The PDK used here is ASAP7 with modified .lib files: the timing, capacitance and power values were changed, while the .lef, .gds and wire RC files are unchanged. All results below are for the modified .lib, and differ from what the original PDK gives.

File: config.mk
export PLATFORM = asap7
export DESIGN_NAME = spi2dac
export DESIGN_NICKNAME = d
export VERILOG_FILES = /design/src/rtl/spi2dac.sv
export SDC_FILE = /design/constraint.sdc
export NUM_CORES = 1
export LEC_CHECK = 0
export ABC_AREA = 1
export BC_NLDM_LIB_FILES = /design/modified/asap7sc7p5t_AO_RVT_FF_nldm_211120.lib /design/modified/asap7sc7p5t_INVBUF_RVT_FF_nldm_220122.lib /design/modified/asap7sc7p5t_OA_RVT_FF_nldm_211120.lib /design/modified/asap7sc7p5t_SIMPLE_RVT_FF_nldm_211120.lib /design/modified/asap7sc7p5t_SEQ_RVT_FF_nldm_220123.lib
export BUFFER_PORTS_ARGS = -buffer_cell BUFx2_ASAP7_75t_R
export CORE_MARGIN = 1.5
export CORE_UTILIZATION = 60
export CORNER = BC
export DETAILED_ROUTE_END_ITERATION = 6
export PLACE_DENSITY = 0.89
export SLEW_MARGIN = 10
export SYNTH_ARGS = -nofsm -noshare
export SYNTH_HDL_FRONTEND = slang
export SYNTH_SLANG_ARGS = --single-unit
export TNS_END_PERCENT = 20
File: constraint.sdc
# times in ps, capacitances in fF
create_clock -name sysclk -period 288 [get_ports sysclk]
set_clock_uncertainty 20 [all_clocks]
set_input_delay 43.2 -clock sysclk [delete_from_list [all_inputs] [get_ports sysclk]]
set_output_delay 43.2 -clock sysclk [all_outputs]
set_load 0.5 [all_outputs]
File: src/rtl/spi2dac.sv
// spi2dac: serialises a 10-bit DAC code into a 16-bit MCP4911 SPI write frame (mode 0,0, MSB first).
// Latency: CS falls 1 cycle after load; a frame keeps busy high for 35*CLK_DIV cycles.
// Backpressure: a one-deep pending buffer absorbs a load during a frame; overwrite/discard pulses ovf.
// Optional LDAC strobe is enabled by defining SPI2DAC_LDAC_EN.
module spi2dac #(
    parameter int CLK_DIV = 25
) (
    input  logic       sysclk,
    input  logic       reset,
    input  logic [9:0] data_in,
    input  logic       load,
    output logic       dac_cs_n,
    output logic       dac_sck,
    output logic       dac_sdi,
    output logic       dac_ld_n,
    output logic       busy,
    output logic       ovf
);
    localparam logic [2:0] S_IDLE  = 3'd0;
    localparam logic [2:0] S_SETUP = 3'd1;
    localparam logic [2:0] S_SHIFT = 3'd2;
    localparam logic [2:0] S_HOLD  = 3'd3;
    localparam logic [2:0] S_GAP   = 3'd4;

    localparam int DW = (CLK_DIV > 2) ? $clog2(CLK_DIV) : 1;
    localparam logic [DW-1:0] DIV_LAST = DW'(CLK_DIV - 1);

    logic [2:0]    state_q, state_d;
    logic [DW-1:0] div_q, div_d;
    logic [4:0]    hp_q, hp_d;        // half-period index inside SHIFT
    logic [15:0]   shift_q, shift_d;
    logic          cs_n_q, cs_n_d;
    logic          sck_q, sck_d;
    logic          busy_q, busy_d;
    logic          ovf_q, ovf_d;
    logic          pend_q, pend_d;
    logic [9:0]    pdat_q, pdat_d;
    logic          tick;
    logic          start;
    logic [9:0]    start_dat;

    assign tick = (div_q == DIV_LAST);

    // Next-state logic: divider, frame sequencing, pending buffer and overflow detection.
    always_comb begin
        state_d   = state_q;
        div_d     = tick ? '0 : div_q + 1'b1;
        hp_d      = hp_q;
        shift_d   = shift_q;
        cs_n_d    = cs_n_q;
        sck_d     = sck_q;
        busy_d    = busy_q;
        ovf_d     = 1'b0;
        pend_d    = pend_q;
        pdat_d    = pdat_q;
        start     = 1'b0;
        start_dat = data_in;

        // A load during a frame (but not on the GAP tick, where it starts a frame directly) is queued.
        if (load && (state_q != S_IDLE) && !((state_q == S_GAP) && tick)) begin
            pdat_d = data_in;
            pend_d = 1'b1;
            ovf_d  = pend_q;
        end

        case (state_q)
            S_IDLE: begin
                div_d = '0;
                if (load) begin
                    start = 1'b1;
                end
            end
            S_SETUP: begin
                if (tick) begin
                    state_d = S_SHIFT;
                    hp_d    = '0;
                end
            end
            S_SHIFT: begin
                if (tick) begin
                    sck_d = ~sck_q;
                    hp_d  = hp_q + 1'b1;
                    // Odd half-period ends with a falling edge: advance data unless the last bit just went out.
                    if (hp_q[0]) begin
                        if (hp_q == 5'd31) begin
                            state_d = S_HOLD;
                        end else begin
                            shift_d = {shift_q[14:0], 1'b0};
                        end
                    end
                end
            end
            S_HOLD: begin
                if (tick) begin
                    cs_n_d  = 1'b1;
                    state_d = S_GAP;
                end
            end
            S_GAP: begin
                if (tick) begin
                    if (load) begin
                        start  = 1'b1;
                        pend_d = 1'b0;
                        ovf_d  = pend_q;
                    end else if (pend_q) begin
                        start     = 1'b1;
                        start_dat = pdat_q;
                        pend_d    = 1'b0;
                    end else begin
                        state_d = S_IDLE;
                        busy_d  = 1'b0;
                    end
                end
            end
            default: begin
                state_d = S_IDLE;
                busy_d  = 1'b0;
                cs_n_d  = 1'b1;
                sck_d   = 1'b0;
            end
        endcase

        if (start) begin
            shift_d = {4'b0111, start_dat, 2'b00};
            cs_n_d  = 1'b0;
            busy_d  = 1'b1;
            state_d = S_SETUP;
            div_d   = '0;
            hp_d    = '0;
        end
    end

    // State registers with synchronous reset; reset mid-frame raises CS on the next edge.
    always_ff @(posedge sysclk) begin
        if (reset) begin
            state_q <= S_IDLE;
            div_q   <= '0;
            hp_q    <= '0;
            shift_q <= '0;
            cs_n_q  <= 1'b1;
            sck_q   <= 1'b0;
            busy_q  <= 1'b0;
            ovf_q   <= 1'b0;
            pend_q  <= 1'b0;
            pdat_q  <= '0;
        end else begin
            state_q <= state_d;
            div_q   <= div_d;
            hp_q    <= hp_d;
            shift_q <= shift_d;
            cs_n_q  <= cs_n_d;
            sck_q   <= sck_d;
            busy_q  <= busy_d;
            ovf_q   <= ovf_d;
            pend_q  <= pend_d;
            pdat_q  <= pdat_d;
        end
    end

`ifdef SPI2DAC_LDAC_EN
    logic ld_n_q;

    // LDAC is held low for the whole GAP half-period that follows every completed frame.
    always_ff @(posedge sysclk) begin
        if (reset) begin
            ld_n_q <= 1'b1;
        end else if ((state_q == S_HOLD) && tick) begin
            ld_n_q <= 1'b0;
        end else if ((state_q == S_GAP) && tick) begin
            ld_n_q <= 1'b1;
        end
    end

    assign dac_ld_n = ld_n_q;
`else
    // Without LDAC the DAC updates on CS rising, so the latch pin is tied low.
    assign dac_ld_n = 1'b0;
`endif

    assign dac_cs_n = cs_n_q;
    assign dac_sck  = sck_q;
    assign dac_sdi  = shift_q[15];
    assign busy     = busy_q;
    assign ovf      = ovf_q;
endmodule

File: asap7_excerpts/config.mk
# Excerpt of asap7/config.mk
# The design's config.mk overrides what is set with ?=.
export DONT_USE_CELLS          = *x1p*_ASAP7* *xp*_ASAP7*
export DONT_USE_CELLS          += SDF* ICG*
export IO_PLACER_H             ?= M4
export IO_PLACER_V             ?= M5
export PLACE_DENSITY ?= 0.60
export MIN_ROUTING_LAYER       ?= M2
export MIN_CLK_ROUTING_LAYER   ?= M4
export MAX_ROUTING_LAYER       ?= M7
File: asap7_excerpts/tech.lef
# Excerpt of asap7/lef/asap7_tech_1x_201209.lef
LAYER M1
  TYPE ROUTING ;
  DIRECTION VERTICAL ;
  PITCH 0.036 ;
  WIDTH 0.018 ;
END M1
LAYER M2
  TYPE ROUTING ;
  DIRECTION HORIZONTAL ;
  WIDTH 0.018 ;
  PITCH 0.045 0.036 ;
END M2
LAYER M3
  TYPE ROUTING ;
  DIRECTION VERTICAL ;
  PITCH 0.036 ;
  WIDTH 0.018 ;
END M3
LAYER M4
  TYPE ROUTING ;
  DIRECTION HORIZONTAL ;
  PITCH 0.048 ;
  WIDTH 0.024 ;
END M4
LAYER M5
  TYPE ROUTING ;
  DIRECTION VERTICAL ;
  PITCH 0.048 ;
  WIDTH 0.024 ;
END M5
LAYER M6
  TYPE ROUTING ;
  DIRECTION HORIZONTAL ;
  PITCH 0.064 ;
  WIDTH 0.032 ;
END M6
LAYER M7
  TYPE ROUTING ;
  DIRECTION VERTICAL ;
  PITCH 0.064 ;
  WIDTH 0.032 ;
  TYPE ROUTING ;
  DIRECTION VERTICAL ;
END M7
# Excerpt of asap7/lef/asap7sc7p5t_28_R_1x_220121a.lef
SITE asap7sc7p5t
  CLASS CORE ;
  SIZE 0.054 BY 0.270 ;
END asap7sc7p5t
File: asap7_excerpts/setRC.tcl
# Excerpt of asap7/setRC.tcl
# kohm/um and fF/um, for estimates until the routed wires are extracted.
set_layer_rc -layer M2 -resistance 4.62311E-02 -capacitance 1.84542E-01
set_layer_rc -layer M3 -resistance 3.63251E-02 -capacitance 1.53955E-01
set_layer_rc -layer M4 -resistance 2.03083E-02 -capacitance 1.89434E-01
set_layer_rc -layer M5 -resistance 1.93005E-02 -capacitance 1.71593E-01
set_layer_rc -layer M6 -resistance 1.18619E-02 -capacitance 1.76146E-01
set_layer_rc -layer M7 -resistance 1.25311E-02 -capacitance 1.47030E-01
set_wire_rc -signal -resistance 3.23151E-02 -capacitance 1.73323E-01
set_wire_rc -clock -resistance 5.13971E-02 -capacitance 1.44549E-01
File: asap7_excerpts/modified/cells.lib
/* modified .lib: these are not the original PDK's values */
/* An excerpt, not the whole library; the values are the modified ones that the flow read. It holds,
   for a selection of cell families, the type with the most total area after synthesis (run 1). It
   also covers part of the worst setup path after synthesis (run 1). Some of that path's arcs have
   their delay table, with only the index points near the path's slews and loads. Further tables are
   examples, with their first few index points only. Units and nominal conditions, the same in each
   file, are given once. Everything else is left out. */
/* /design/modified/asap7sc7p5t_AO_RVT_FF_nldm_211120.lib (modified) */
library (asap7sc7p5t_AO_RVT_FF_nldm_211120) {
  delay_model : table_lookup;
  capacitive_load_unit (1,ff);
  leakage_power_unit : "1pW";
  time_unit : "1ps";
  voltage_unit : "1V";
  input_threshold_pct_fall : 50;
  input_threshold_pct_rise : 50;
  nom_voltage : 0.77;
  output_threshold_pct_fall : 50;
  output_threshold_pct_rise : 50;
  slew_lower_threshold_pct_fall : 10;
  slew_lower_threshold_pct_rise : 10;
  slew_upper_threshold_pct_fall : 90;
  slew_upper_threshold_pct_rise : 90;
  lu_table_template (delay_template_7x7_x1) {
    variable_1 : input_net_transition;
    variable_2 : total_output_net_capacitance;
  }
  cell (AOI21x1_ASAP7_75t_R) {
    area : 0.11664;
    leakage_power () {
      value : 116.341;
    }
    pin (Y) {
      direction : output;
      function : "(!A1 * !B) + (!A2 * !B)";
      timing () {
        related_pin : "A1";
        timing_sense : negative_unate;
        timing_type : combinational;
        cell_rise (delay_template_7x7_x1) {
          index_1 ("5, 10, 20");
          index_2 ("0.36, 0.72");
          values ( \
            "7.10209, 8.3352", \
            "8.22094, 9.59178", \
            "9.7517, 11.3302" \
          );
        }
      }
    }
    pin (A1) {
      direction : input;
      capacitance : 0.954638;
    }
    pin (A2) {
      direction : input;
      capacitance : 0.839123;
    }
    pin (B) {
      direction : input;
      capacitance : 0.956047;
    }
  }
}
/* /design/modified/asap7sc7p5t_INVBUF_RVT_FF_nldm_220122.lib (modified) */
library (asap7sc7p5t_INVBUF_RVT_FF_nldm_211120) {
  lu_table_template (delay_template_7x7_x1) {
    variable_1 : input_net_transition;
    variable_2 : total_output_net_capacitance;
  }
  cell (BUFx2_ASAP7_75t_R) {
    area : 0.0729;
    leakage_power () {
      value : 223.535;
    }
    pin (Y) {
      direction : output;
      function : "A";
      timing () {
        related_pin : "A";
        timing_sense : positive_unate;
        timing_type : combinational;
        cell_rise (delay_template_7x7_x1) {
          index_1 ("5, 10, 20");
          index_2 ("1.44, 2.88, 5.76");
          values ( \
            "11.8064, 13.9341, 17.7071", \
            "13.225, 15.3473, 19.1227", \
            "15.7391, 17.8482, 21.6139" \
          );
        }
      }
    }
    pin (A) {
      direction : input;
      capacitance : 0.559731;
    }
  }
  cell (INVx1_ASAP7_75t_R) {
    area : 0.04374;
    leakage_power () {
      value : 49.9028;
    }
    pin (Y) {
      direction : output;
      function : "!A";
    }
    pin (A) {
      direction : input;
      capacitance : 0.478601;
    }
  }
  cell (INVx4_ASAP7_75t_R) {
    area : 0.08748;
    pin (Y) {
      direction : output;
      function : "!A";
      timing () {
        related_pin : "A";
        timing_sense : negative_unate;
        timing_type : combinational;
        cell_rise (delay_template_7x7_x1) {
          index_1 ("20, 40");
          index_2 ("2.88, 5.76");
          values ( \
            "7.78145, 10.5641", \
            "10.312, 13.9881" \
          );
        }
      }
    }
    pin (A) {
      direction : input;
      capacitance : 1.81531;
    }
  }
}
/* /design/modified/asap7sc7p5t_OA_RVT_FF_nldm_211120.lib (modified) */
library (asap7sc7p5t_OA_RVT_FF_nldm_211120) {
  lu_table_template (delay_template_7x7_x1) {
    variable_1 : input_net_transition;
    variable_2 : total_output_net_capacitance;
  }
  power_lut_template (power_template_7x7_x1) {
    variable_1 : input_transition_time;
    variable_2 : total_output_net_capacitance;
  }
  cell (OAI21x1_ASAP7_75t_R) {
    area : 0.11664;
    leakage_power () {
      value : 158.424;
    }
    pin (Y) {
      direction : output;
      function : "(!A1 * !A2) + (!B)";
      timing () {
        related_pin : "A1";
        timing_sense : negative_unate;
        timing_type : combinational;
        cell_rise (delay_template_7x7_x1) {
          index_1 ("5, 10");
          index_2 ("0.72, 1.44, 2.88");
          values ( \
            "7.39538, 9.25384, 12.8496", \
            "8.85563, 10.6849, 14.2917" \
          );
        }
      }
      internal_power () {
        related_pin : "B";
        when : "(!A1 * A2)";
        rise_power (power_template_7x7_x1) {
          index_1 ("5, 10");
          index_2 ("0.72, 1.44, 2.88");
          values ( \
            "0.448331, 0.457, 0.469057", \
            "0.437945, 0.443176, 0.454229" \
          );
        }
      }
    }
    pin (A1) {
      direction : input;
      capacitance : 1.16486;
    }
    pin (A2) {
      direction : input;
      capacitance : 1.01418;
    }
    pin (B) {
      direction : input;
      capacitance : 1.29616;
    }
  }
}
/* /design/modified/asap7sc7p5t_SIMPLE_RVT_FF_nldm_211120.lib (modified) */
library (asap7sc7p5t_SIMPLE_RVT_FF_nldm_250407) {
  lu_table_template (delay_template_7x7) {
    variable_1 : input_net_transition;
    variable_2 : total_output_net_capacitance;
  }
  power_lut_template (power_template_7x7) {
    variable_1 : input_transition_time;
    variable_2 : total_output_net_capacitance;
  }
  cell (AND3x1_ASAP7_75t_R) {
    area : 0.08748;
    cell_leakage_power : 176.037;
    leakage_power () {
      value : 176.037;
    }
    pin (Y) {
      direction : output;
      function : "(A * B * C)";
    }
    pin (A) {
      direction : input;
      capacitance : 0.503058;
    }
    pin (B) {
      direction : input;
      capacitance : 0.471584;
    }
    pin (C) {
      direction : input;
      capacitance : 0.496971;
    }
  }
  cell (AND3x2_ASAP7_75t_R) {
    area : 0.10206;
    pin (Y) {
      direction : output;
      function : "(A * B * C)";
      timing () {
        related_pin : "B";
        timing_sense : positive_unate;
        timing_type : combinational;
        cell_rise (delay_template_7x7) {
          index_1 ("5, 10");
          index_2 ("1.44, 2.88");
          values ( \
            "27.0476, 30.9141", \
            "28.3287, 32.1956" \
          );
        }
      }
    }
    pin (A) {
      direction : input;
      capacitance : 0.503677;
    }
    pin (B) {
      direction : input;
      capacitance : 0.471498;
    }
    pin (C) {
      direction : input;
      capacitance : 0.497049;
    }
  }
  cell (NAND2x1_ASAP7_75t_R) {
    area : 0.08748;
    cell_leakage_power : 145.315;
    leakage_power () {
      value : 145.315;
    }
    pin (Y) {
      direction : output;
      function : "(!A) + (!B)";
      timing () {
        related_pin : "B";
        timing_sense : negative_unate;
        timing_type : combinational;
        cell_rise (delay_template_7x7) {
          index_1 ("10, 20, 40");
          index_2 ("1.44, 2.88, 5.76, 11.52");
          values ( \
            "10.313, 14.4458, 22.4947, 38.3296", \
            "13.3536, 17.9554, 26.0191, 41.9115", \
            "17.6696, 23.7109, 33.162, 49.143" \
          );
        }
      }
      internal_power () {
        related_pin : "B";
        rise_power (power_template_7x7) {
          index_1 ("5, 10, 20");
          index_2 ("0.72, 1.44, 2.88");
          values ( \
            "0.173525, 0.189719, 0.204536", \
            "0.158265, 0.172315, 0.188657", \
            "0.15287, 0.161275, 0.172551" \
          );
        }
      }
    }
    pin (A) {
      direction : input;
      capacitance : 1.00345;
    }
    pin (B) {
      direction : input;
      capacitance : 1.00491;
    }
  }
  cell (NOR2x1_ASAP7_75t_R) {
    area : 0.08748;
    cell_leakage_power : 66.9744;
    leakage_power () {
      value : 66.9744;
    }
    pin (Y) {
      direction : output;
      function : "(!A * !B)";
    }
    pin (A) {
      direction : input;
      capacitance : 0.882446;
    }
    pin (B) {
      direction : input;
      capacitance : 0.894394;
    }
  }
  cell (NOR2x2_ASAP7_75t_R) {
    area : 0.1458;
    pin (Y) {
      direction : output;
      function : "(!A * !B)";
      timing () {
        related_pin : "A";
        timing_sense : negative_unate;
        timing_type : combinational;
        cell_fall (delay_template_7x7) {
          index_1 ("10, 20, 40, 80");
          index_2 ("2.88, 5.76");
          values ( \
            "14.0624, 18.8335", \
            "17.8374, 23.1364", \
            "23.0276, 29.9033", \
            "29.9368, 38.9843" \
          );
        }
      }
    }
    pin (A) {
      direction : input;
      capacitance : 1.70773;
    }
    pin (B) {
      direction : input;
      capacitance : 1.80353;
    }
  }
  cell (OR2x2_ASAP7_75t_R) {
    area : 0.08748;
    pin (Y) {
      direction : output;
      function : "(A) + (B)";
      timing () {
        related_pin : "B";
        timing_sense : positive_unate;
        timing_type : combinational;
        cell_rise (delay_template_7x7) {
          index_1 ("5, 10");
          index_2 ("1.44, 2.88");
          values ( \
            "13.1175, 15.3971", \
            "14.5917, 16.8669" \
          );
        }
      }
    }
    pin (A) {
      direction : input;
      capacitance : 0.430589;
    }
    pin (B) {
      direction : input;
      capacitance : 0.429032;
    }
  }
  cell (OR4x1_ASAP7_75t_R) {
    area : 0.10206;
    cell_leakage_power : 94.2403;
    leakage_power () {
      value : 94.2403;
    }
    pin (Y) {
      direction : output;
      function : "(A) + (B) + (C) + (D)";
    }
    pin (A) {
      direction : input;
      capacitance : 0.492698;
    }
    pin (B) {
      direction : input;
      capacitance : 0.460234;
    }
    pin (C) {
      direction : input;
      capacitance : 0.459251;
    }
    pin (D) {
      direction : input;
      capacitance : 0.472832;
    }
  }
  cell (TIELOx1_ASAP7_75t_R) {
    area : 0.04374;
    cell_leakage_power : 2.09291;
    leakage_power () {
      value : 2.09291;
    }
    pin (L) {
      direction : output;
      function : "0";
    }
  }
  cell (XOR2x2_ASAP7_75t_R) {
    area : 0.16038;
    cell_leakage_power : 328.058;
    leakage_power () {
      value : 328.058;
    }
    pin (Y) {
      direction : output;
      function : "(A * !B) + (!A * B)";
      timing () {
        related_pin : "A";
        timing_sense : non_unate;
        timing_type : combinational;
        cell_rise (delay_template_7x7) {
          index_1 ("5, 10");
          index_2 ("1.44, 2.88");
          values ( \
            "30.5122, 33.927", \
            "32.4503, 35.8706" \
          );
        }
      }
    }
    pin (A) {
      direction : input;
      capacitance : 1.01574;
    }
    pin (B) {
      direction : input;
      capacitance : 1.10337;
    }
  }
}
/* /design/modified/asap7sc7p5t_SEQ_RVT_FF_nldm_220123.lib (modified) */
library (asap7sc7p5t_SEQ_RVT_FF_nldm_220123) {
  lu_table_template (delay_template_7x7) {
    variable_1 : input_net_transition;
    variable_2 : total_output_net_capacitance;
  }
  power_lut_template (passive_power_template_7x1) {
    variable_1 : input_transition_time;
  }
  cell (DFFHQNx1_ASAP7_75t_R) {
    area : 0.2916;
    leakage_power () {
      value : 192.893;
    }
    pin (QN) {
      direction : output;
      function : "IQN";
      timing () {
        related_pin : "CLK";
        timing_sense : non_unate;
        timing_type : rising_edge;
        cell_fall (delay_template_7x7) {
          index_1 ("5, 10");
          index_2 ("2.88, 5.76, 11.52");
          values ( \
            "40.7342, 49.417, 63.899", \
            "42.2331, 50.9149, 65.3826" \
          );
        }
      }
    }
    pin (CLK) {
      direction : input;
      capacitance : 0.469809;
      internal_power () {
        when : "(!D * !QN)";
        fall_power (passive_power_template_7x1) {
          index_1 ("5, 10, 20");
          values ( \
            "0.744537, 0.738527, 0.733178" \
          );
        }
      }
    }
    pin (D) {
      direction : input;
      capacitance : 0.559215;
    }
    ff (IQN,IQNN) {
      clocked_on : "CLK";
      next_state : "!D";
    }
  }
}
(results with the modified .lib)
# Use of the excerpt's cells after synthesis (run 1)
# synth_cell_usage
cell_type	n	total_area_um2
DFFHQNx1	42	12.247
OAI21x1	45	5.249
NAND2x1	32	2.799
INVx1	63	2.756
AOI21x1	18	2.100
NOR2x1	11	0.962
NOR2x2	5	0.729
OR4x1	5	0.510
XOR2x2	3	0.481
BUFx2	6	0.437
AND3x1	3	0.262
INVx4	3	0.262
OR2x2	3	0.262
AND3x2	1	0.102
TIELOx1	1	0.044
types not in the excerpt (13)	69	7.523
total	310	36.727

# Worst setup path after synthesis (run 1), arc by arc
# Ideal clock, no wire load.
# synth_launch
path_type	reg-to-reg
launch_clock_arrival_ps	0.0
# synth_path_arcs
cell_type	arc	edge_in_out	in_slew_ps	fanout	load_cap_fF	arc_delay_ps
DFFHQNx1	CLK->QN	rise->fall	0.0	4	4.50	44.1
NAND2x2	A->Y	fall->rise	31.7	2	2.81	18.0
NOR2x2	B->Y	rise->fall	19.9	3	4.87	19.8
NAND2x1	B->Y	fall->rise	28.0	4	4.56	25.3
NOR2x2	A->Y	rise->fall	34.3	4	3.88	23.8
INVx4	A->Y	fall->rise	27.1	3	2.45	8.2
OR2x2	B->Y	rise->rise	9.6	2	1.41	14.4
AND3x2	B->Y	rise->rise	7.8	1	0.56	25.4
# synth_path_end
arrival_time_ps	179.1
required_time_ps	252.9
path_slack_ps	73.8

(results with the modified .lib)
==> impl_metrics.toml, run 1 <==
[critical_path]
path_max_fanout = 11
r2r_end = "pdat_q[3]"
end_kind = "flip-flop"
crit_path_end = "pdat_q[3]"
reg2reg_from = "div_q[0]"
cp_data_arrival_time_ps = 259
crit_start = "div_q[0]"
criticalPathCategory = "reg -> reg"
start_kind = "flip-flop"
r2r_slack_ps = 37
r2r_cells = 8
required_ps = 297

[route]
vias_per_cell = 6.04
m4WireLength_um = 34
wirelength_um = 564
antenna_left = 0
drc = 0
drtIter0Drc = 34
wl_per_cell_um = 1.45
wl_m3_um = 278
wl_m2_um = 233
vias = 2349
firstDrtPassIters = 4

[place]
io_buffer_count = 17
place_area_um2 = 38.5
place.gp.congestion = 0.532
hpwl_um = 438

[sta]
setup_violations = 0
maxSlewViolCount = 0
final.setup.tns_ps = 0
rsz0062_at_grt = "no"
fmax_ghz = 3.99
worst_slew_pin_slew_ps = 85.8
period_share_pct = 87.0
timing.hold.ws_ps = 10.1
hold_violations = 0
fin_crit_ps = 251
relSlewSlack_pct = 73.2

[global_route]
grt_overflow_total = 0
grt_max_degree = 24
grt_pass1_wl_um = 995
grtUsageTotal_pct = 6.61
first_global_vias = 2310

[synth]
synth_top_cell_by_area = "DFFHQNx1"
yosys.area.top_type_share_pct = 33.3
ys.flop_type = "DFFHQNx1"
synth_nets = 323
synth.avg_cell_area_um2 = 0.118
yosysMostFrequentCell = "INVx1"
ys_warn_count = 1
syn_inst = 310
async_flop_share_pct = 0
synth_cell_types = 28
synth.cell_area_um2 = 36.7
synthTopCellsByCount = "INVx1, OAI21x1, DFFHQNx1, NAND2x1, OA21x2"
synth_area_leaders = "DFFHQNx1, OAI21x1, NAND2x1, INVx1, OA21x2"
yosysSeqAreaShare_pct = 33.3
synth-seq-cells = 42

[final_layout]
fin_area_um2 = 39.7
ff_latch_area_um2 = 12.2
fillers = 324
final_layout_size_suffix_gt1_share_pct = 28.2
diodes = 0
multi_input_area_um2 = 19.4
syn2layout_area_growth_pct = 8.18
fin_nets = 345

[flow_run]
maxCapViolCount = 0

[clocking]
clkSinkCount = 42
numCtsBuffers = 5
cts-htree-levels = 2
cts-root-buf = "BUFx2"
worst_skew_pair.late_latency_ps = 36
clk_pin_slew_worst_paths_ps = 24
cts_tree = "done"
cts_buffer_depth = 2

[hold_path]
worstHoldPathCells = 3
hold_path_class = "in -> reg"
holdCritStartpoint = "data_in[2]"

[pwr]
total_power_uw = 408
leakage_uw = 0.0374
peakVddDrop_mv = 2.44
p_per_area_mw_per_mm2 = 10300

[die]
die_w_um = 10.8
core-area_um2 = 58.8
io_pins = 19
rows = 28
design.die.area_um2 = 117
fp.dieH_um = 10.8
initial_core_util_pct = 62.5

[outcome]
status = "finished, final reports clean"
cells by family after synthesis:
| group | after synthesis | share of synthesized area, % |
|---|---|---|
| compound gates | 97 | 30.0 |
| simple gates | 75 | 21.4 |
| other cells | 1 | 0.119 |
| xor+xnor | 3 | 1.31 |
| buf+inv | 92 | 13.8 |
| flops | 42 | 33.3 |
stage by stage:
| stage | setup WS (ps) | instances | util, % |
|---|---|---|---|
| after detailed placement | 36.7 | 371 | 65.4 |
| after CTS | 38.4 | 389 | 67.6 |
| after global routing | 30.0 | 389 | 67.6 |
| after floorplan | 73.8 | 310 | - |
| after global placement | 37.7 | 371 | 65.4 |
| final | 37.4 | 389 | 67.6 |
worst max-delay path, stage by stage (launching register included):
cell	delay (ps)
DFFHQNx1	51
NAND2x2	19
NOR2x2	21
NAND3x2	18
BUFx3	22
NAND2x1	28
INVx2	24
OA21x2	21
OA21x2	15
worst min-delay path by stage:
stage and end:
6_report pdat_q[2], 5_1_grt pdat_q[2], 4_1_cts pdat_q[7], 3_5_place_dp hp_q[1], 3_3_place_gp shift_q[15], 2_1_floorplan shift_q[15]
layout by cell type, fill, tap and decap left out, types with 2 or more instances in the layout:
| cell type | synthesis | layout |
|---|---|---|
| INVx2 | 11 | 12 |
| INVx4 | 3 | 3 |
| NOR2x2 | 5 | 5 |
| NAND3x1 | 3 | 3 |
| BUFx3 | 5 | 2 |
| AND3x1 | 3 | 3 |
| OR3x1 | 4 | 4 |
| NAND2x2 | 5 | 5 |
| OAI21x1 | 45 | 45 |
| NAND3x2 | 2 | 2 |
| BUFx2 | 6 | 32 |
| NAND2x1 | 32 | 32 |
| AOI211x1 | 4 | 4 |
| XOR2x2 | 3 | 3 |
| NOR2x1 | 11 | 11 |
| AO21x1 | 7 | 7 |
| AOI21x1 | 18 | 18 |
| OR4x1 | 5 | 5 |
| OA21x2 | 22 | 22 |
| OR2x2 | 3 | 3 |
| INVx1 | 63 | 64 |
| DFFHQNx1 | 42 | 42 |
repair_timing:
action / in CTS / in global routing
hold buffers: 10 / 0
resized for setup: 0 / 0
endpoints found under the hold margin: 10 / 0
setup buffers: 0 / 0
sequential cells by signal, indices dropped and copies added, names as in the netlist:
register,cells
pend_q,1
ovf,1
shift_q,14
busy,1
dac_cs_n,1
dac_sck,1
state_q,3
pdat_q,10
div_q,5
hp_q,5
routing by layer:
layer  GRT usage, %  up-vias  share of wire [%]
M1                -     1002                  -
M2             15.0     1252                 41
M3             12.9       80                 49
M4             1.52       15                6.0
M5             2.68        0                2.8
M6                0        0                  0
M7                0        -                  0
layout make-up:
class                           count  area share, %
Clock buffer                        5          0.917
Clock inverter                      3          0.440
Inverter                           78           9.47
Multi-Input combinational cell    175           48.7
Sequential cell                    42           30.8
Tap cell                           56           4.11
Tie cell                            1          0.110
Timing Repair Buffer               29           5.39
where the power goes:
part / switching [µW] / internal (µW) / total [µW]
combinational: 45.1 / 29.6 / 74.7
clock: 66.9 / 22.7 / 89.6
sequential: 6.10 / 238 / 244
No activity file was read; power rests on OpenSTA's default activity.
==> run 2: changes to the inputs <==
--- a/config.mk
+++ b/config.mk
@@ -13,6 +13,7 @@
 export CORNER = BC
 export DETAILED_ROUTE_END_ITERATION = 6
 export PLACE_DENSITY = 0.89
+export REMOVE_ABC_BUFFERS = 1
 export SLEW_MARGIN = 10
 export SYNTH_ARGS = -nofsm -noshare
 export SYNTH_HDL_FRONTEND = slang
--- a/constraint.sdc
+++ b/constraint.sdc
@@ -3,4 +3,4 @@
 set_clock_uncertainty 20 [all_clocks]
 set_input_delay 43.2 -clock sysclk [delete_from_list [all_inputs] [get_ports sysclk]]
 set_output_delay 43.2 -clock sysclk [all_outputs]
-set_load 0.5 [all_outputs]
+set_load 10 [all_outputs]
(results with the modified .lib)
==> run 2 against run 1 <==
Net effect: critical path depth increased by 1; sequential cell count unchanged; critical path type unchanged; combinational power increased by 6.8%; fmax increased by 4.0%; sequential share of layout area decreased by 0.11 points; design area increased by 0.37%.
==> impl_metrics.toml, run 2 (synthesis results as in run 1) <==
[outcome]
status = "finished, final reports clean"

[pwr]
switching_share_pct = 30.0
p_int_uw = 293
p_per_area_mw_per_mm2 = 10500
clockPowerShare_pct = 22.7
seqPwrFrac_pct = 58.2
pwr-share-comb_pct = 19.1
peakVddDrop_mv = 2.49
leakage_uw = 0.0378
p_switching_uw = 126

[global_route]
grt_pass1_wl_um = 968
grtUsageTotal_pct = 6.39
grt_max_degree = 24
grt_overflow_total = 0
first_global_vias = 2303

[route]
drtIter0Drc = 16
wirelength_um = 564
drc = 0
wl_per_cell_um = 1.45
vias_per_cell = 6.17
antenna_left = 0
firstDrtPassIters = 2
vias = 2406

[clocking]
cts_buffer_depth = 2
worst_skew_pair.late_latency_ps = 36
clk_pin_slew_worst_paths_ps = 25
cts_hold_buffers = 10
cts-root-buf = "BUFx2"
cts_tree = "done"
cts-htree-levels = 2
post-cts-setup-buffers = 0
clkSinkCount = 42
ctsResizeCount = 0
numCtsBuffers = 5

[die]
initial_core_util_pct = 62.5
die_w_um = 10.8
fp.dieH_um = 10.8
design.die.area_um2 = 117
rows = 28
io_pins = 19
core-area_um2 = 58.8

[sta]
timing.hold.ws_ps = 9.51
maxSlewViolCount = 0
fin_ws_ps = 47.1
rsz0062_at_grt = "no"
final.setup.tns_ps = 0
period_share_pct = 83.7
relSlewSlack_pct = 72.7
worst_slew_pin_slew_ps = 87.3
fmax_ghz = 4.15
setup_violations = 0
hold_violations = 0
fin_crit_ps = 241

[critical_path]
required_ps = 297
end_kind = "flip-flop"
path_max_fanout = 23
cp_data_arrival_time_ps = 250
criticalPathCategory = "reg -> reg"
start_kind = "flip-flop"

[final_layout]
postLayoutCoreUtil_pct = 67.8
regMostFlops = "shift_q"
final_cell_mix = "INVx1, OAI21x1, DFFHQNx1, NAND2x1, BUFx2"
mostFrequentLayoutCell = "INVx1"
syn2layout_area_growth_pct = 8.57
top_regs = "shift_q x14, pdat_q x10"
fillers = 291
diodes = 0
fin_nets = 346
final_layout_size_suffix_gt1_share_pct = 28.7
largest_reg_flops = 14

[place]
place.gp.congestion = 0.546
io_buffer_count = 17
hpwl_um = 430
dp_slack_ps = 47.5

[flow_run]
maxCapViolCount = 0

[hold_path]
hold_path_class = "in -> reg"
[run 2: cell count changes in the layout (fill, tap and decap cells not counted), sizes merged]
| cell | before | now |
|---|---|---|
| BUF | 34 | 35 |
[run 2: per-stage QoR]
step / cell area [µm²] / power, µW / cells
2_1_floorplan: 35.4 / 315 / 296
3_3_place_gp: 38.5 / 328 / 372
3_5_place_dp: 38.5 / 329 / 372
4_1_cts: 39.9 / 420 / 390
5_1_grt: 39.9 / 430 / 390
6_report: 39.9 / 418 / 390
[run 2: worst max-delay path, stage by stage, from the launching register on]
cell and delay, ps:
DFFHQNx1 51, NAND2x2 19, NOR2x2 20, NAND3x2 18, OAI21x1 16, INVx2 41, OAI21x1 18, OAI21x1 9
NAND2x1 9, INVx2 5
[run 2: final timing paths]
check | startpoint | end | slack (ps) | cells past startpoint
worst min-delay path | data_in[2] | pdat_q[2] | 10 | 3
worst max register to register | div_q[0] | shift_q[8] | 47 | 9
worst max-delay path | div_q[0] | shift_q[8] | 47 | 9
worst min register to register | shift_q[15] | shift_q[15] | 21 | 1
[run 2: cell type report]
type | count | area, µm² | area share (%)
multi-input cells | 175 | 19.4 | 48.6
clock inverters | 3 | 0.233 | 0.585
well taps | 56 | 1.63 | 4.10
flip-flops and latches | 42 | 12.2 | 30.7
clock buffers | 5 | 0.365 | 0.914
repair buffers | 30 | 2.23 | 5.59
tie cells | 1 | 0.0437 | 0.110
inverters | 78 | 3.76 | 9.43
[run 2: power by group through the flow]
stage          combinational, µW  clock, µW  sequential, µW
4_1_cts                     79.6       96.4             244
3_5_place_dp                76.9          0             252
5_1_grt                     84.1        101             244
2_1_floorplan               63.7          0             252
3_3_place_gp                76.0          0             252
6_report                    79.8       94.9             243
[run 2: routing by layer]
| metal | track usage (%) | wire length [µm] | up-vias |
|---|---|---|---|
| M1 | - | - | 1004 |
| M2 | 14.3 | 218 | 1287 |
| M3 | 13.0 | 288 | 100 |
| M4 | 1.49 | 39 | 15 |
| M5 | 2.20 | 16 | 0 |
| M6 | 0 | 0 | 0 |
| M7 | 0 | 0 | - |
==> run 3: changes to the inputs <==
--- a/config.mk
+++ b/config.mk
@@ -9,10 +9,10 @@
 export BC_NLDM_LIB_FILES = /design/modified/asap7sc7p5t_AO_RVT_FF_nldm_211120.lib /design/modified/asap7sc7p5t_INVBUF_RVT_FF_nldm_220122.lib /design/modified/asap7sc7p5t_OA_RVT_FF_nldm_211120.lib /design/modified/asap7sc7p5t_SIMPLE_RVT_FF_nldm_211120.lib /design/modified/asap7sc7p5t_SEQ_RVT_FF_nldm_220123.lib
 export BUFFER_PORTS_ARGS = -buffer_cell BUFx2_ASAP7_75t_R
 export CORE_MARGIN = 1.5
-export CORE_UTILIZATION = 60
+export CORE_UTILIZATION = 55
 export CORNER = BC
 export DETAILED_ROUTE_END_ITERATION = 6
-export PLACE_DENSITY = 0.89
+export PLACE_DENSITY = 0.86
 export REMOVE_ABC_BUFFERS = 1
 export SLEW_MARGIN = 10
 export SYNTH_ARGS = -nofsm -noshare
==> constraint.sdc (replaced) <==
# times in ps, capacitances in fF
create_clock -name sysclk -period 210 [get_ports sysclk]
set_clock_uncertainty 20 [all_clocks]
set_input_delay 31.5 -clock sysclk [delete_from_list [all_inputs] [get_ports sysclk]]
set_output_delay 31.5 -clock sysclk [all_outputs]
set_load 10 [all_outputs]
(results with the modified .lib)
==> run 3 against run 2 <==
Net effect: setup slack lost 47 ps; non-clock buffer count up 36; global-route usage grew 0.18 points; register-to-register slack got worse by 47 ps; die area rose by 6.5%; sequential power grew 37%; highest routed layer unchanged; design area rose by 9.2%; first-iteration DRC count rose by 13%; cell count increased by 10%.
==> impl_metrics.toml, run 3 (synthesis results as in run 1) <==
[flow_run]
maxCapViolCount = 0

[sta]
hold_violations = 0
rsz0062_at_grt = "yes"
fmax_ghz = 4.77
relSlewSlack_pct = 74.3
fin_crit_ps = 210
maxSlewViolCount = 0
setup_violations = 0
worst_slew_pin_slew_ps = 82.1
period_share_pct = 99.8
timing.hold.ws_ps = 2.62

[global_route]
grt_overflow_total = 0
grtUsageTotal_pct = 6.58
grt_pass1_wl_um = 1090
grt_max_degree = 16
first_global_vias = 2503

[final_layout]
largest_reg_flops = 14
diodes = 0
final_cell_mix = "INVx1, OAI21x1, BUFx2, DFFHQNx1, NAND2x1"
fin_cells = 429
fin_area_um2 = 43.5
fillers = 260
syn2layout_area_growth_pct = 18.5
top_regs = "shift_q x14, pdat_q x10"
regMostFlops = "shift_q"
multi_input_area_um2 = 19.5
final_layout_size_suffix_gt1_share_pct = 36.7
mostFrequentLayoutCell = "INVx1"
ff_latch_area_um2 = 12.2
fin_nets = 383

[critical_path]
crit_start = "div_q[1]"
r2r_end = "shift_q[3]"
criticalPathCategory = "reg -> reg"
required_ps = 220
crit_path_end = "shift_q[3]"
start_kind = "flip-flop"
r2r_cells = 10
cp_data_arrival_time_ps = 219
reg2reg_from = "div_q[1]"
path_max_fanout = 11
end_kind = "flip-flop"
r2r_slack_ps = 0.3

[clocking]
clk_pin_slew_worst_paths_ps = 25
cts-htree-levels = 2
cts-root-buf = "BUFx2"
numCtsBuffers = 5
clkSinkCount = 42
cts_buffer_depth = 2
cts_tree = "done"
worst_skew_pair.late_latency_ps = 36

[route]
wl_m3_um = 358
drc = 0
vias = 2596
antenna_left = 0
wirelength_um = 661
wl_per_cell_um = 1.54
firstDrtPassIters = 4
wl_m2_um = 231
m4WireLength_um = 50
topRoutingLayerUsed = "M5"
vias_per_cell = 6.05
drtIter0Drc = 18

[outcome]
status = "finished, final reports clean"

[pwr]
peakVddDrop_mv = 3.77
p_per_area_mw_per_mm2 = 13600
leakage_uw = 0.0483
total_power_uw = 593

[die]
initial_core_util_pct = 57.5
fp.dieH_um = 11.2
core-area_um2 = 63.8
rows = 29
design.die.area_um2 = 125
io_pins = 19
die_w_um = 11.2

[hold_path]
hold_path_class = "in -> reg"

[place]
place.gp.congestion = 0.547
place_area_um2 = 40.6
hpwl_um = 453
place_inst = 393
io_buffer_count = 17
run 3: changes by cell type in the layout (fill, tap and decap cells not counted):
cell / previous run / this run
NAND2x2: 5 / 6
INVx3: 1 / 2
INVx1: 63 / 60
BUFx6f: 0 / 7
BUFx3: 3 / 21
INVx2: 12 / 14
BUFx2: 32 / 43
run 3: worst max-delay path, cell delays in order, from the launching register on:
cell and delay, ps:
DFFHQNx1 47, NAND2x2 11, NOR2x2 17, BUFx3 16
NAND3x1 9, AOI21x1 19, NOR2x2 14, BUFx6f 19
AOI21x1 12, NAND2x1 9, INVx1 7
run 3: metal layers:
metal  GRT usage, %  vias to the layer above
M7                0                        -
M6                0                        0
M5             1.73                        0
M2             13.9                     1383
M3             14.3                      111
M1                -                     1079
M4             1.74                       23
run 3: timing repair:
action                     4_1_cts  5_1_grt
gates cloned                     0        2
hold endpoints to repair        14        0
resized for setup                0        8
setup buffers                    0        5
hold buffers                    21        0
setup endpoints to repair        1       30
pin swaps                        1       13
run 3: final cells by class:
cell class / instances / share of cell area [%]
Tie cell: 1 / 0.100
Clock buffer: 5 / 0.837
Clock inverter: 3 / 0.536
Tap cell: 58 / 3.88
Sequential cell: 42 / 28.1
Inverter: 78 / 8.77
Timing Repair Buffer: 66 / 12.9
Multi-Input combinational cell: 176 / 44.8
run 3: worst min path at each step:
stage / from / endpoint / depth (start not counted)
floorplan: reset / shift_q[12] / 1
global placement: shift_q[15] / shift_q[15] / 1
detailed placement: shift_q[15] / shift_q[15] / 1
CTS: reset / div_q[2] / 4
global route: reset / div_q[1] / 4
finish: reset / div_q[1] / 4
run 3: stage by stage:
stage	setup WS, ps	TNS, ps	util, %
2_1_floorplan	-55.6	-1155	-
3_3_place_gp	2.31	0	63.6
3_5_place_dp	-0.869	-1.32	63.6
4_1_cts	0.364	0	67.0
5_1_grt	-5.35	-59.3	68.2
6_report	0.335	0	68.2
run 3: report_power, final:
group          total [µW]  switching [µW]  internal, µW
clock network         132            98.0          34.3
logic                 127            74.5          52.5
registers             333            7.33           326
total                 593             180           413
